File: src/rtl/uart_arb_pkg.sv
// Shared encodings for the UART TX arbiter: one-hot FSM states, LED bit map, default timeout.
package uart_arb_pkg;

  typedef enum logic [4:0] {
    S_IDLE      = 5'b00001,
    S_START     = 5'b00010,
    S_WAIT_BUSY = 5'b00100,
    S_WAIT_DONE = 5'b01000
  } arb_state_t;

  localparam int STATE_LSB        = 0;
  localparam int ERR_BIT          = 5;
  localparam int REQ_LSB          = 6;
  localparam int LED_W            = 10;
  localparam int DEF_BUSY_TIMEOUT = 1023;

endpackage

File: src/rtl/uart_tx_arbiter_if.sv
// Requester handshake plus UART TX side of the arbiter; master = arbiter, slave = sources/UART.
interface uart_tx_arbiter_if #(
  parameter int NUM_REQ = 4,
  parameter int DATA_W  = 8
);
  logic [NUM_REQ-1:0]        req_valid;
  logic [NUM_REQ*DATA_W-1:0] req_data;
  logic [NUM_REQ-1:0]        req_last;
  logic [NUM_REQ-1:0]        req_ready;
  logic [DATA_W-1:0]         tx_data;
  logic                      tx_start;
  logic                      tx_busy;

  modport master (
    input  req_valid, req_data, req_last, tx_busy,
    output req_ready, tx_data, tx_start
  );

  modport slave (
    output req_valid, req_data, req_last, tx_busy,
    input  req_ready, tx_data, tx_start
  );
endinterface

File: src/rtl/uart_tx_arbiter_rr_pick.sv
// Rotating-priority picker: first set bit strictly after ptr, wrapping; purely combinational.
module rr_pick #(
  parameter int N  = 4,
  parameter int IW = $clog2(N)
) (
  input  logic [N-1:0]  req,
  input  logic [IW-1:0] ptr,
  output logic [IW-1:0] grant,
  output logic          any
);

  int            idx_i;
  logic [IW-1:0] idx;

  always_comb begin
    grant = '0;
    any   = 1'b0;
    idx_i = 0;
    idx   = '0;
    for (int k = 1; k <= N; k++) begin
      idx_i = (int'(ptr) + k) % N;
      idx   = IW'(idx_i);
      if (!any && req[idx]) begin
        any   = 1'b1;
        grant = idx;
      end
    end
  end

endmodule

File: src/rtl/uart_tx_arbiter.sv
// Round-robin share of one UART TX among NUM_REQ sources; accept at N, tx_start at N+1, >=4 cycles/byte.
// Optional packet lock under `UART_ARB_PKT_LOCK_EN: a source keeps the grant until its req_last byte.
module uart_tx_arbiter
  import uart_arb_pkg::*;
#(
  parameter int NUM_REQ      = 4,
  parameter int DATA_W       = 8,
  parameter int BUSY_TIMEOUT = DEF_BUSY_TIMEOUT
) (
  input  logic                       clk,
  input  logic                       rst,
  uart_tx_arbiter_if.master          bus,
  output logic [$clog2(NUM_REQ)-1:0] grant_id,
  output logic [3:0]                 svn_seg_0_val,
  output logic [LED_W-1:0]           states_leds,
  output logic                       err_timeout
);

  localparam int IW = $clog2(NUM_REQ);
  localparam int CW = $clog2(BUSY_TIMEOUT + 1);

  arb_state_t         state;
  logic [CW-1:0]      cnt;
  logic [IW-1:0]      ptr;
  logic               run_q;
  logic [NUM_REQ-1:0] elig;
  logic [IW-1:0]      pick;
  logic               pick_any;
  logic               accept;
  logic [LED_W-1:0]   leds_next;

`ifdef UART_ARB_PKT_LOCK_EN
  logic lock_q;

  // While locked only the last-granted source may win; ptr holds its index.
  always_comb begin
    elig = bus.req_valid;
    if (lock_q)
      elig = bus.req_valid & (NUM_REQ'(1) << ptr);
  end
`else
  logic unused_last;
  assign unused_last = ^bus.req_last;
  assign elig        = bus.req_valid;
`endif

  rr_pick #(.N(NUM_REQ), .IW(IW)) u_pick (
    .req   (elig),
    .ptr   (ptr),
    .grant (pick),
    .any   (pick_any)
  );

  // run_q keeps req_ready low for the first cycle out of reset and while rst is held.
  assign accept = run_q && (state == S_IDLE) && pick_any && !bus.tx_busy;

  always_comb begin
    bus.req_ready = '0;
    if (accept)
      bus.req_ready[pick] = 1'b1;
  end

  always_comb begin
    leds_next                   = '0;
    leds_next[STATE_LSB +: 5]   = state;
    leds_next[ERR_BIT]          = err_timeout;
    leds_next[REQ_LSB +: 4]     = 4'(bus.req_valid);
  end

  assign svn_seg_0_val = 4'(grant_id);

  always_ff @(posedge clk or posedge rst) begin
    if (rst) begin
      state       <= S_IDLE;
      cnt         <= '0;
      ptr         <= IW'(NUM_REQ - 1);
      run_q       <= 1'b0;
      bus.tx_data <= '0;
      bus.tx_start <= 1'b0;
      grant_id    <= '0;
      err_timeout <= 1'b0;
      states_leds <= '0;
`ifdef UART_ARB_PKT_LOCK_EN
      lock_q      <= 1'b0;
`endif
    end else begin
      run_q       <= 1'b1;
      states_leds <= leds_next;
      case (state)
        S_IDLE: begin
          if (accept) begin
            bus.tx_data  <= bus.req_data[pick*DATA_W +: DATA_W];
            grant_id     <= pick;
            ptr          <= pick;
            bus.tx_start <= 1'b1;
            state        <= S_START;
`ifdef UART_ARB_PKT_LOCK_EN
            lock_q       <= !bus.req_last[pick];
`endif
          end
        end
        S_START: begin
          bus.tx_start <= 1'b0;
          cnt          <= '0;
          state        <= S_WAIT_BUSY;
        end
        S_WAIT_BUSY: begin
          if (bus.tx_busy) begin
            state <= S_WAIT_DONE;
          end else if (cnt == CW'(BUSY_TIMEOUT)) begin
            // UART never answered: drop the byte and flag it until reset.
            err_timeout <= 1'b1;
            state       <= S_IDLE;
`ifdef UART_ARB_PKT_LOCK_EN
            lock_q      <= 1'b0;
`endif
          end else begin
            cnt <= cnt + 1'b1;
          end
        end
        S_WAIT_DONE: begin
          if (!bus.tx_busy)
            state <= S_IDLE;
        end
        default: state <= S_IDLE;
      endcase
    end
  end

endmodule
File: src/flat_wrapper.sv
// flat-port wrapper written by rule: the top's interface ports become plain ports
module uart_tx_arbiter_flat import uart_arb_pkg::*;
#(
  parameter int NUM_REQ      = 4,
  parameter int DATA_W       = 8,
  parameter int BUSY_TIMEOUT = DEF_BUSY_TIMEOUT
)
  (clk, rst, grant_id, svn_seg_0_val, states_leds, err_timeout, bus_req_valid, bus_req_data, bus_req_last, bus_tx_busy, bus_req_ready, bus_tx_data, bus_tx_start);
  uart_tx_arbiter_if #(.NUM_REQ(NUM_REQ), .DATA_W(DATA_W)) bus_i ();
  input  logic clk;
  input  logic rst;
  output logic [$clog2(NUM_REQ)-1:0] grant_id;
  output logic [3:0] svn_seg_0_val;
  output logic [LED_W-1:0] states_leds;
  output logic err_timeout;
  input wire logic [$bits(bus_i.req_valid)-1:0] bus_req_valid;
  input wire logic [$bits(bus_i.req_data)-1:0] bus_req_data;
  input wire logic [$bits(bus_i.req_last)-1:0] bus_req_last;
  input wire logic [$bits(bus_i.tx_busy)-1:0] bus_tx_busy;
  output wire logic [$bits(bus_i.req_ready)-1:0] bus_req_ready;
  output wire logic [$bits(bus_i.tx_data)-1:0] bus_tx_data;
  output wire logic [$bits(bus_i.tx_start)-1:0] bus_tx_start;
  assign bus_i.req_valid = bus_req_valid;
  assign bus_i.req_data = bus_req_data;
  assign bus_i.req_last = bus_req_last;
  assign bus_i.tx_busy = bus_tx_busy;
  assign bus_req_ready = bus_i.req_ready;
  assign bus_tx_data = bus_i.tx_data;
  assign bus_tx_start = bus_i.tx_start;
  uart_tx_arbiter #(.NUM_REQ(NUM_REQ), .DATA_W(DATA_W), .BUSY_TIMEOUT(BUSY_TIMEOUT)) u_core (.clk(clk), .rst(rst), .bus(bus_i), .grant_id(grant_id), .svn_seg_0_val(svn_seg_0_val), .states_leds(states_leds), .err_timeout(err_timeout));
endmodule
File: config.mk
export PLATFORM = ihp-sg13g2
export DESIGN_NAME = uart_tx_arbiter_flat
export DESIGN_NICKNAME = d
export VERILOG_FILES = /design/src/rtl/uart_arb_pkg.sv /design/src/rtl/uart_tx_arbiter_if.sv /design/src/rtl/uart_tx_arbiter_rr_pick.sv /design/src/rtl/uart_tx_arbiter.sv /design/src/flat_wrapper.sv
export SDC_FILE = /design/constraint.sdc
export NUM_CORES = 1
export LEC_CHECK = 0
export ABC_AREA = 0
export BUFFER_PORTS_ARGS = -buffer_cell sg13g2_buf_2
export CORE_MARGIN = 17
export CORE_UTILIZATION = 45
export CTS_CLUSTER_SIZE = 5
export DETAILED_ROUTE_END_ITERATION = 10
export HOLD_SLACK_MARGIN = 0.12
export PLACE_DENSITY = 0.88
export SLEW_MARGIN = 20
export SYNTH_ARGS = -nofsm -noshare
export SYNTH_HDL_FRONTEND = slang
export SYNTH_SLANG_ARGS = --single-unit
File: constraint.sdc
create_clock -name clk -period 1.2 [get_ports clk]
set_input_delay 0.06 -clock clk [delete_from_list [all_inputs] [get_ports clk]]
set_output_delay 0.06 -clock clk [all_outputs]
set_load 0.005 [all_outputs]
; Word-level counts from Yosys, hierarchy flattened
; Index checks and enable logic that the tools add are counted.
[totals]
output_inout_bits = 30
romBits = 0
register_bits = 40
latchBits = 0
mem_count = 0
mem_bits_rw = 0
[op_classes]
add_sub_neg = 5
bitwise_logic = 1
magnitude_cmp = 6
n_mux = 29
mul = 0
eq_ne = 10
reduce_logical = 18
shifts = 1
div_mod_pow = 0
[op_table]
columns = operator, count
row1 = indexed part select 32 x 6 -> 8 bit, 1
row2 = two-way mux 10 bit, 2
row3 = two-way mux 5 bit, 4
row4 = case mux 10 bit (2 select lines), 1
row5 = case mux 5 bit (4 select lines), 1
row6 = less-than comparator 2 x 3 -> 1 bit (second input constant), 5
row7 = adder 10 x 1 -> 10 bit (second input constant), 1
row8 = == test 10 bit (second input constant), 1
row9 = two-way mux 1 bit, 10
row10 = AND reduction 3 bit, 3
row11 = binary-select mux 1 bit (select 2 bit), 4
row12 = two-way mux 2 bit, 4
row13 = logical AND 1 bit, 7
row14 = != test 2 bit (second input constant), 3
row15 = == test 5 x 1 -> 1 bit (second input constant), 1
row16 = == test 5 x 2 -> 1 bit (second input constant), 1
row17 = == test 5 x 3 -> 1 bit (second input constant), 1
row18 = == test 5 x 4 -> 1 bit (second input constant), 1
row19 = adder 2 x 1 -> 2 bit (second input constant), 2
row20 = adder 2 bit (second input constant), 2
row21 = zero test 1 bit, 4
row22 = two-way mux 4 bit, 1
row23 = AND reduction 2 bit, 2
row24 = nonzero test 2 bit, 2
row25 = other kinds (6), 6

; Longest topological paths before layout
; Gate-level depths: netlist of the first run.
[logic_depth]
word_depth = 18
ltp_mapped = 7
mapped_depth_nobuf = 5

; Hierarchy
; Synthesis of the first run repeated with hierarchy kept, for this count alone.
[unflattened]
hier_cells = 175
area_unflattened_um2 = 3487.1
[modules_own_cells]
columns = module, area_each_um2, cells_each, n_inst, seq_area_each_um2
row1 = uart_tx_arbiter, 3338.3, 160, 1, 1861.6
row2 = rr_pick, 148.7, 15, 1, 0.0

; Worst setup path before layout of the first run
; Ideal clock, no wire load.
[synth_path]
path_kind = reg-to-reg
from = register u_core.cnt[0]
to = register u_core.cnt[2]
slack_ns = 0.052
period_less_slack_ns = 1.148
arrival_ns = 1.019
n_path_buf = 2
setup_ns = 0.129
required_ns = 1.071
stages_incl_launch_ff = 8
path_cell_list = dfrbpq_1 and4_1 buf_8 nand4_1 a21oi_2 buf_8 o21ai_1 o21ai_1
[synth_via]
elab_chain_cells = 4
elab_cells_between_ends = 7
[synth_rtl]
columns = element, line_no
row1 = "start, declared", uart_tx_arbiter.sv:23  ; logic [CW-1:0] cnt;
row2 = "start signal, assigned", uart_tx_arbiter.sv:118  ; cnt <= cnt + 1'b1;
row3 = adder 10 x 1 -> 10 bit, uart_tx_arbiter.sv:118
row4 = two-way mux 10 bit, uart_tx_arbiter.sv:110  ; end else if (cnt == CW'(BUSY_TIMEOUT)) begin
row5 = two-way mux 10 bit, uart_tx_arbiter.sv:108  ; if (bus.tx_busy) begin
row6 = case mux 10 bit (2 select lines), uart_tx_arbiter.sv:89  ; case (state)
; Several ways; a longest one is shown, not always the timed one. The select of a mux whose other input is x is not followed.
; A chain may end at the register's enable or synchronous reset.

; Worst setup path after layout of the first run
[layout_path]
from = register u_core.ptr[0]
to = register u_core.bus.tx_data[2] (netlist name)
[layout_via]
elab_chain_cells = 16
elab_cells_between_ends = 30
[layout_rtl]
columns = element, line_no
row1 = "start, declared", uart_tx_arbiter.sv:24  ; logic [IW-1:0] ptr;
row2 = "start signal, assigned", uart_tx_arbiter.sv:76  ; ptr <= IW'(NUM_REQ - 1);
row3 = "start signal, assigned", uart_tx_arbiter.sv:94  ; ptr <= pick;
row4 = branches (longest 16 deep; another with adder 2 x 1 -> 2 bit), -
; Several ways; the timed one is not identified. The select of a mux whose other input is x is not followed.

==> impl_metrics.env, run 1 <==
export IMPL_hold_violations=0
export IMPL_critPathLaunchType="flip-flop"
export IMPL_drv_fanout=0
export IMPL_grt_use_total_pct=6.95
export IMPL_yosysWarnings=1
export IMPL_cts_tree="done"
export IMPL_ios=73
export IMPL_die_area_um2=14500
export IMPL_outcome="finished, violations left"
export IMPL_worstSetupPathType="flip-flop to flip-flop"
export IMPL_dr_pass1_iters=5
export IMPL_syn_to_final_growth_pct=36.9
export IMPL_cp_arrival_ps=1340
export IMPL_start_util_pct=47.1
export IMPL_ir_worst_vdd_mv=4.66
export IMPL_finalWorstSetupSlack_ps=-38.3
export IMPL_drive_above_1_share_pct=35.4
export IMPL_path_clk_slew_ps=40
export IMPL_wl_metal2_mm=4.05
export IMPL_fp_dieH_um=120
export IMPL_max_freq_mhz=808
export IMPL_wl_per_cell_um=25.1
export IMPL_dr_total_vias=1624
export IMPL_dp_slack_ps=-33.1
export IMPL_cts_num_sinks=38
export IMPL_grt_pass1_wl_mm=10.9
export IMPL_grt_pass1_vias=1673
export IMPL_numCtsBuffers=9
export IMPL_synth_cells=176
export IMPL_worstMarginPinSlew_ps=232
export IMPL_ys_types=29
export IMPL_synth_area_um2=3370
export IMPL_rsz0062_at_grt="yes"
export IMPL_clockBufferDepth=2
export IMPL_place_gp_congestion=0.548
export IMPL_power_leakage_nw=197
export IMPL_slew_headroom_pct=90.7
export IMPL_viasPerCell=5.64
export IMPL_place_inst=252
export IMPL_p_per_area_nw_per_um2=874
export IMPL_nNetsFinal=331
export IMPL_max_cap_violations=0
export IMPL_tapcell_inserted=0
export IMPL_antenna_left=0
export IMPL_num_rows=22
export IMPL_metal3_length_mm=2.92
export IMPL_finalWirelength_mm=7.24
export IMPL_multi_input_area_um2=1300
export IMPL_violations="setup timing"
export IMPL_drv_slew=0
export IMPL_hpwl_mm=4.97
export IMPL_overflow=0
export IMPL_min_path_type="input port to asynchronous set/reset pin"
export IMPL_finClkSkew_ps=4.58
export IMPL_fillers=334
export IMPL_wl_metal4_um=261
export IMPL_worstPathMaxFanout=5
export IMPL_antenna_found_initial=0
export IMPL_finalSetupViolCount=7
export IMPL_core_um2=7150
export IMPL_seqCellArea_um2=1870
export IMPL_fin_cells=288
export IMPL_cts_max_level=3
export IMPL_ys_ff_latch=38
export IMPL_critPathRequiredTime_ps=1300
export IMPL_yosysSeqAreaShare_pct=55.3
export IMPL_fin_crit_ps=1240
export IMPL_insertion_delay_ps=220
export IMPL_numPortBuffers=65
export IMPL_syn_area_per_cell_um2=19.1
export IMPL_cp_end_kind="flip-flop"
export IMPL_hold_ws_ps=155
export IMPL_layout_commonest_cell="buf_2"
export IMPL_final_util_pct=64.5
export IMPL_antenna_cells=0
export IMPL_remaining_drc_errors=0
export IMPL_power_mw=4.03
export IMPL_period_share_pct=103
export IMPL_grt_max_degree=9
export IMPL_initialDrtViolationCount=91
export IMPL_die_width_um=120
export IMPL_clock_root_buffer="buf_4"
export IMPL_final_cell_mix="buf_2, dfrbpq_1, buf_1, inv_1"
==> layer usage <==
metal | up-vias | track usage (%) | share of wire, %
Metal1 | 855 | - | -
Metal2 | 724 | 18.9 | 56
Metal3 | 43 | 9.86 | 40
Metal4 | 2 | 0.164 | 3.6
Metal5 | - | 0 | 0.25
==> final timing paths <==
| check | from | end | slack, ps | cells after the start |
|---|---|---|---|---|
| setup / recovery | u_core.ptr[0] | u_core.bus.tx_data[2] | -40 | 7 |
| hold / removal | rst | u_core.state[1] | 160 | 2 |
| setup reg to reg | u_core.ptr[0] | u_core.bus.tx_data[2] | -40 | 7 |
| hold reg to reg | u_core.err_timeout | u_core.states_leds[5] | 220 | 0 |
| max in group asynchronous | rst | u_core.states_leds[6] | 710 | 4 |
| min in group clk | bus_tx_busy | u_core.state[0] | 160 | 5 |
==> worst max-delay path, cell delays in order (launching register included) <==
cell,delay (ps)
dfrbpq_2,200
and2_1,80
nand2b_1,80
a221oi_1,160
buf_4,170
buf_8,80
mux4_1,220
mux2_1,130
==> area by class of cell <==
class | count | share of cell area, %
Sequential cell | 38 | 40.6
Multi-Input combinational cell | 107 | 28.2
Inverter | 16 | 1.89
Tie cell | 4 | 0.630
Timing Repair Buffer | 112 | 25.6
Clock buffer | 9 | 2.84
Clock inverter | 2 | 0.236
==> stage by stage <==
stage                     TNS, ps  cell area, um^2
after CTS                       0             4540
after detailed placement    -83.8             4030
final                       -74.7             4610
after floorplan                 0             3380
after global routing        -1160             4610
after global placement          0             4030
==> Yosys cell counts, drive strengths merged <==
library cell | count | area, um^2
nor3 | 1 | 9.07
a21o | 1 | 12.7
o21ai | 17 | 154
and2 | 9 | 81.6
buf | 13 | 136
nand2 | 6 | 43.5
inv | 16 | 87.1
and3 | 1 | 12.7
nand2b | 5 | 45.4
xnor2 | 1 | 14.5
tiehi | 1 | 7.26
or2 | 1 | 9.07
nand3 | 5 | 45.4
dfrbpq | 38 | 1860
mux2 | 11 | 200
a21oi | 8 | 78.0
nand4 | 3 | 32.7
tielo | 1 | 7.26
mux4 | 6 | 229
nor2b | 5 | 45.4
a22oi | 1 | 10.8
xor2 | 1 | 14.5
nor2 | 17 | 123
and4 | 1 | 14.5
a221oi | 4 | 58.1
nor4 | 3 | 32.7
==> what timing repair did <==
| item | 4_1_cts | 5_1_grt |
|---|---|---|
| endpoints found under the hold margin | 10 | 1 |
| setup endpoints to repair | 10 | 17 |
| pin swaps | 4 | 3 |
| gates resized for setup | 16 | 9 |
| hold buffers | 12 | 1 |
| setup buffers | 13 | 1 |
==> power by group <==
part | internal, mW | total (mW) | switching, mW
clock network | 0.279 | 0.544 | 0.264
logic | 0.762 | 1.24 | 0.479
registers | 2.12 | 2.24 | 0.120
==> flip-flops by register name, indices dropped and copies added, names as in the netlist <==
| signal | count |
|---|---|
| u_core.cnt | 10 |
| u_core.states_leds | 9 |
| u_core.bus.tx_data | 8 |
| u_core.state | 4 |
| u_core.grant_id | 2 |
| u_core.ptr | 2 |
| u_core.bus.tx_start | 1 |
| u_core.err_timeout | 1 |
| u_core.run_q | 1 |
==> logic make-up after synthesis <==
logic type | synth area share (%)
DFF | 55.3
xor gates and xnor gates | 0.863
muxes | 12.7
other | 0.431
AOI/OAI and AO/OA | 9.33
and+or+nand+nor | 14.7
buffers and inverters | 6.63
No activity file was read; power rests on OpenSTA's default activity.
==> run 2: changes to the inputs <==
SKIP_CTS_REPAIR_TIMING = 1   (was default)
==> run 2 against run 1 <==
The run still ends with setup timing unresolved. First-iteration DRC count rose by 18%. Cell area fell by 0.63%. Non-clock buffer count up 4. Final cell count is 1.4% higher. Clock skew is essentially flat. Critical path type unchanged.
==> impl_metrics.env, run 2 (synthesis results as in run 1) <==
export IMPL_outcome="finished, violations left"
export IMPL_violations="setup timing"
export IMPL_fin_crit_ps=1280
export IMPL_worstSetupPathType="flip-flop to flip-flop"
export IMPL_finalWirelength_mm=7.58
export IMPL_use_metal2_pct=15.9
export IMPL_nNetsFinal=335
export IMPL_initialDrtViolationCount=107
export IMPL_cts_tree="done"
export IMPL_critPathRequiredTime_ps=1270
export IMPL_worstMarginPinSlew_ps=234
export IMPL_die_area_um2=14500
export IMPL_dr_total_vias=1734
export IMPL_swShare_pct=22.1
export IMPL_dr_pass1_iters=4
export IMPL_antenna_cells=0
export IMPL_tapcell_inserted=0
export IMPL_numCtsBuffers=9
export IMPL_hold_ws_ps=154
export IMPL_cts_max_level=3
export IMPL_insertion_delay_ps=220
export IMPL_syn_to_final_growth_pct=36.0
export IMPL_drive_above_1_share_pct=32.2
export IMPL_place_gp_congestion=0.548
export IMPL_p_int_mw=3.11
export IMPL_antenna_left=0
export IMPL_die_width_um=120
export IMPL_grt_pass1_vias=1549
export IMPL_overflow=0
export IMPL_fp_dieH_um=120
export IMPL_use_metal3_pct=9.15
export IMPL_power_share_sequential_pct=56.1
export IMPL_reg_largest_list="u_core.cnt (10), u_core.states_leds (9), u_core.bus.tx_data (8)"
export IMPL_finalWorstSetupSlack_ps=-85.0
export IMPL_hold_violations=0
export IMPL_rsz0062_at_grt="yes"
export IMPL_cp_end_kind="flip-flop"
export IMPL_finalSetupViolCount=7
export IMPL_worstPathMaxFanout=6
export IMPL_ir_worst_vdd_mv=4.44
export IMPL_finClkSkew_ps=5.07
export IMPL_place_inst=252
export IMPL_p_per_area_nw_per_um2=873
export IMPL_placed_cell_area_um2=4030
export IMPL_max_freq_mhz=778
export IMPL_slew_headroom_pct=90.7
export IMPL_grt_max_degree=9
export IMPL_clockPowerShare_pct=13.7
export IMPL_largest_register="u_core.cnt"
export IMPL_fillers=341
export IMPL_viasPerCell=5.94
export IMPL_grt_use_total_pct=6.07
export IMPL_period_share_pct=107
export IMPL_path_clk_slew_ps=40
export IMPL_critPathLaunchType="flip-flop"
export IMPL_min_path_type="input port to flip-flop"
export IMPL_wl_per_cell_um=26.0
export IMPL_fin_area_um2=4580
export IMPL_final_cell_mix="buf_2, dfrbpq_1, buf_1, inv_1"
export IMPL_final_util_pct=64.1
export IMPL_ios=73
export IMPL_numPortBuffers=65
export IMPL_cts_num_sinks=38
export IMPL_clockBufferDepth=2
export IMPL_cp_arrival_ps=1350
export IMPL_hpwl_mm=4.97
export IMPL_fin_cells=292
export IMPL_largest_reg_flops=10
export IMPL_grtUsagemetal4_pct=0.0657
export IMPL_grt_busiest_layer="Metal2"
export IMPL_start_util_pct=47.1
export IMPL_num_rows=22
export IMPL_power_switching_mw=0.883
export IMPL_layout_commonest_cell="buf_2"
export IMPL_core_um2=7150
export IMPL_drv_fanout=0
export IMPL_dp_slack_ps=-33.1
export IMPL_remaining_drc_errors=0
export IMPL_p_comb_share_pct=30.1
export IMPL_power_leakage_nw=196
export IMPL_clock_root_buffer="buf_4"
export IMPL_antenna_found_initial=0
export IMPL_drv_slew=0
export IMPL_max_cap_violations=0
export IMPL_grt_pass1_wl_mm=9.67
[run 2: cell types whose count changed in the layout (fill, tap and decap cells not counted), moves of 2 or more]
cell      before  now
dfrbpq_1      33   35
buf_2         71   68
buf_1         19   30
buf_8          6    4
dfrbpq_2       5    3
[run 2: final cells by class]
type	instances	area, um^2	share of cell area (%)
Sequential cell	38	1870	40.8
Multi-Input combinational cell	107	1300	28.4
Timing Repair Buffer	116	1150	25.2
Clock buffer	9	131	2.85
Inverter	16	87.1	1.90
Tie cell	4	29.0	0.634
Clock inverter	2	10.9	0.238
[run 2: stage by stage]
step	power (mW)	TNS, ps
global route	4.17	-1030
finish	4.00	-252
CTS	3.77	-881
detailed placement	3.23	-83.8
floorplan	2.83	0
global placement	3.19	0
[run 2: critical path, stage by stage, from the launching register on]
cell	delay [ps]
dfrbpq_2	200
and2_1	80
nand2b_1	80
a221oi_1	140
buf_4	150
buf_1	120
mux2_1	190
a221oi_1	180
[run 2: path summary, 6_finish.rpt]
kind / startpoint / endpoint / slack [ps] / cells after the start
hold / removal: bus_req_data[4] / u_core.bus.tx_data[4] / 150 / 4
min in group asynchronous: rst / u_core.state[0] / 160 / 2
max in group asynchronous: rst / u_core.states_leds[6] / 710 / 4
setup / recovery: u_core.ptr[0] / u_core.bus.tx_data[7] / -80 / 7
setup reg to reg: u_core.ptr[0] / u_core.bus.tx_data[7] / -80 / 7
hold reg to reg: u_core.err_timeout / u_core.states_leds[5] / 220 / 0
[run 2: power groups by stage]
stage	registers, mW	logic, mW	clock network (mW)
after floorplan	2.23	0.603	0
final	2.24	1.20	0.548
after CTS	2.23	0.988	0.558
after global placement	2.23	0.952	0
after detailed placement	2.24	0.989	0
after global routing	2.27	1.29	0.608
[run 2: metal layers]
layer	up-vias	wire (um)
Metal1	865	-
Metal2	790	4240
Metal3	75	2890
Metal4	4	419
Metal5	-	21
==> run 3: changes to the inputs <==
REMOVE_ABC_BUFFERS = 1   (was default)
==> run 3 against run 2 <==
The flow still finishes with violations (setup timing). Power is 0.96% lower. Critical path depth fell by 2. Worst hold slack worse by 25 ps. Global-route usage increased by 0.34 points. Combinational power barely moved. Cell area decreased by 0.67%. Die area did not move. Sequential share of layout area rose by 0.28 points. Non-clock buffer count fell by 4. Sequential power hardly changed. Utilization decreased by 0.43 points. Maximum frequency hardly changed. Largest power group unchanged.
==> impl_metrics.env, run 3 (synthesis results as in run 1) <==
export IMPL_ios=73
export IMPL_finClkSkew_ps=5.04
export IMPL_finalSetupViolCount=11
export IMPL_reg2reg_depth=6
export IMPL_swShare_pct=21.4
export IMPL_antenna_left=0
export IMPL_p_int_mw=3.11
export IMPL_use_metal2_pct=16.4
export IMPL_cts_max_level=3
export IMPL_worstPathMaxFanout=5
export IMPL_slowest_stage="nor4_2"
export IMPL_grt_pass1_vias=1598
export IMPL_drv_fanout=0
export IMPL_violations="setup timing"
export IMPL_crit_path_cell_trace="nor4_2 -> and2_2 -> nor2b_2 -> nor2b_1 -> buf_2"
export IMPL_outcome="finished, violations left"
export IMPL_largest_register="u_core.cnt"
export IMPL_clockBufferDepth=2
export IMPL_hold_violations=0
export IMPL_reg_largest_list="u_core.cnt (10), u_core.states_leds (9), u_core.bus.tx_data (8)"
export IMPL_rsz0062_at_grt="yes"
export IMPL_drv_slew=0
export IMPL_min_path_type="input port to flip-flop"
export IMPL_cp_end_kind="output pin"
export IMPL_wl_metal4_um=338
export IMPL_final_util_pct=63.6
export IMPL_largest_reg_flops=10
export IMPL_insertion_delay_ps=220
export IMPL_die_area_um2=14500
export IMPL_numPortBuffers=65
export IMPL_fillers=335
export IMPL_wl_metal2_mm=3.92
export IMPL_cp_slowest_stage_delay_ps=210
export IMPL_finalWorstSetupSlack_ps=-83.9
export IMPL_antenna_found_initial=0
export IMPL_dr_total_vias=1655
export IMPL_reg2reg_slack_ps=-50
export IMPL_wl_per_cell_um=25.3
export IMPL_place_gp_congestion=0.595
export IMPL_fin_area_um2=4550
export IMPL_critPathLaunchType="flip-flop"
export IMPL_syn_to_final_growth_pct=35.1
export IMPL_hpwl_mm=5.19
export IMPL_die_width_um=120
export IMPL_antenna_cells=0
export IMPL_grt_busiest_layer="Metal2"
export IMPL_num_rows=22
export IMPL_critPathRequiredTime_ps=1140
export IMPL_dr_pass1_iters=4
export IMPL_cts_tree="done"
export IMPL_fp_dieH_um=120
export IMPL_grt_pass1_wl_mm=10.2
export IMPL_metal3_length_mm=3.04
export IMPL_cts_num_sinks=38
export IMPL_clockPowerShare_pct=14.1
export IMPL_power_switching_mw=0.847
export IMPL_overflow=0
export IMPL_worstMarginPinSlew_ps=244
export IMPL_multi_input_area_um2=1290
export IMPL_hold_depth=4
export IMPL_use_metal3_pct=9.98
export IMPL_nNetsFinal=331
export IMPL_r2r_end="u_core.bus.tx_data[4]"
export IMPL_fin_crit_ps=1280
export IMPL_initialDrtViolationCount=108
export IMPL_start_util_pct=47.1
export IMPL_power_leakage_nw=199
export IMPL_drive_above_1_share_pct=32.3
export IMPL_grtUsagemetal4_pct=0
export IMPL_finalWirelength_mm=7.30
export IMPL_max_freq_mhz=779
export IMPL_min_from="bus_req_data[4]"
export IMPL_tapcell_inserted=0
export IMPL_ir_worst_vdd_mv=7.13
export IMPL_power_share_sequential_pct=56.3
export IMPL_grt_use_total_pct=6.42
export IMPL_dp_slack_ps=-28.1
export IMPL_viasPerCell=5.75
export IMPL_period_share_pct=107
export IMPL_hold_path_end="u_core.bus.tx_data[4]"
export IMPL_layout_commonest_cell="buf_2"
export IMPL_placed_cell_area_um2=4060
export IMPL_clock_root_buffer="buf_4"
export IMPL_final_cell_mix="buf_2, dfrbpq_1, buf_1, inv_1"
export IMPL_r2r_start="u_core.ptr[0]"
export IMPL_slew_headroom_pct=90.3
export IMPL_p_comb_share_pct=29.6
export IMPL_seqCellArea_um2=1870
export IMPL_core_um2=7150
export IMPL_numCtsBuffers=9
export IMPL_cp_arrival_ps=1220
export IMPL_power_mw=3.96
export IMPL_remaining_drc_errors=0
export IMPL_p_per_area_nw_per_um2=870
export IMPL_max_cap_violations=0
export IMPL_worstSetupPathType="flip-flop to output pin"
export IMPL_path_clk_slew_ps=40
export IMPL_grt_max_degree=9
run 3: changes by cell type in the layout (fill, tap and decap cells not counted):
cell,previous run,this run
buf_1,30,26
buf_2,68,67
buf_4,11,12
nor3_1,0,1
nor3_2,1,0
run 3: metal layers:
layer,vias up,part of all wire (%)
Metal1,858,-
Metal2,750,54
Metal3,47,42
Metal4,0,4.6
Metal5,-,0
run 3: power by group through the flow:
| stage | logic [mW] | registers [mW] | clock network, mW |
|---|---|---|---|
| finish | 1.17 | 2.23 | 0.557 |
| global route | 1.26 | 2.26 | 0.619 |
| CTS | 1.00 | 2.22 | 0.567 |
| detailed placement | 1.00 | 2.24 | 0 |
| global placement | 0.965 | 2.23 | 0 |
| floorplan | 0.572 | 2.23 | 0 |
run 3: worst max-delay path: cells and delay by family, from the launching register on:
family	cells	cell delay [ps]
flops	1	200
simple gates	4	700
buf+inv	1	110
run 3: worst max path at each step:
stage	depth (start not counted)	end	from
floorplan	5	u_core.bus.tx_data[2]	u_core.ptr[0]
global placement	7	u_core.bus.tx_data[6]	u_core.ptr[0]
detailed placement	6	u_core.bus.tx_data[4]	u_core.ptr[0]
CTS	5	bus_req_ready[1]	u_core.state[1]
global route	5	bus_req_ready[1]	u_core.state[1]
finish	5	bus_req_ready[1]	u_core.state[1]
run 3: cell type report:
type | instances | area share (%)
sequential | 38 | 41.1
multi-input combinational | 107 | 28.4
timing repair buffer | 112 | 24.9
clock buffer | 9 | 2.87
inverter | 16 | 1.92
tie | 4 | 0.638
clock inverter | 2 | 0.239
run 3: metrics by stage:
| step | hold slack, ps | TNS, ps | cells |
|---|---|---|---|
| finish | 129 | -342 | 288 |
| global route | 119 | -1270 | 288 |
| CTS | -60.5 | -720 | 266 |
| detailed placement | 175 | -79.5 | 255 |
| global placement | 171 | 0 | 255 |
| floorplan | 92.2 | -4880 | 165 |
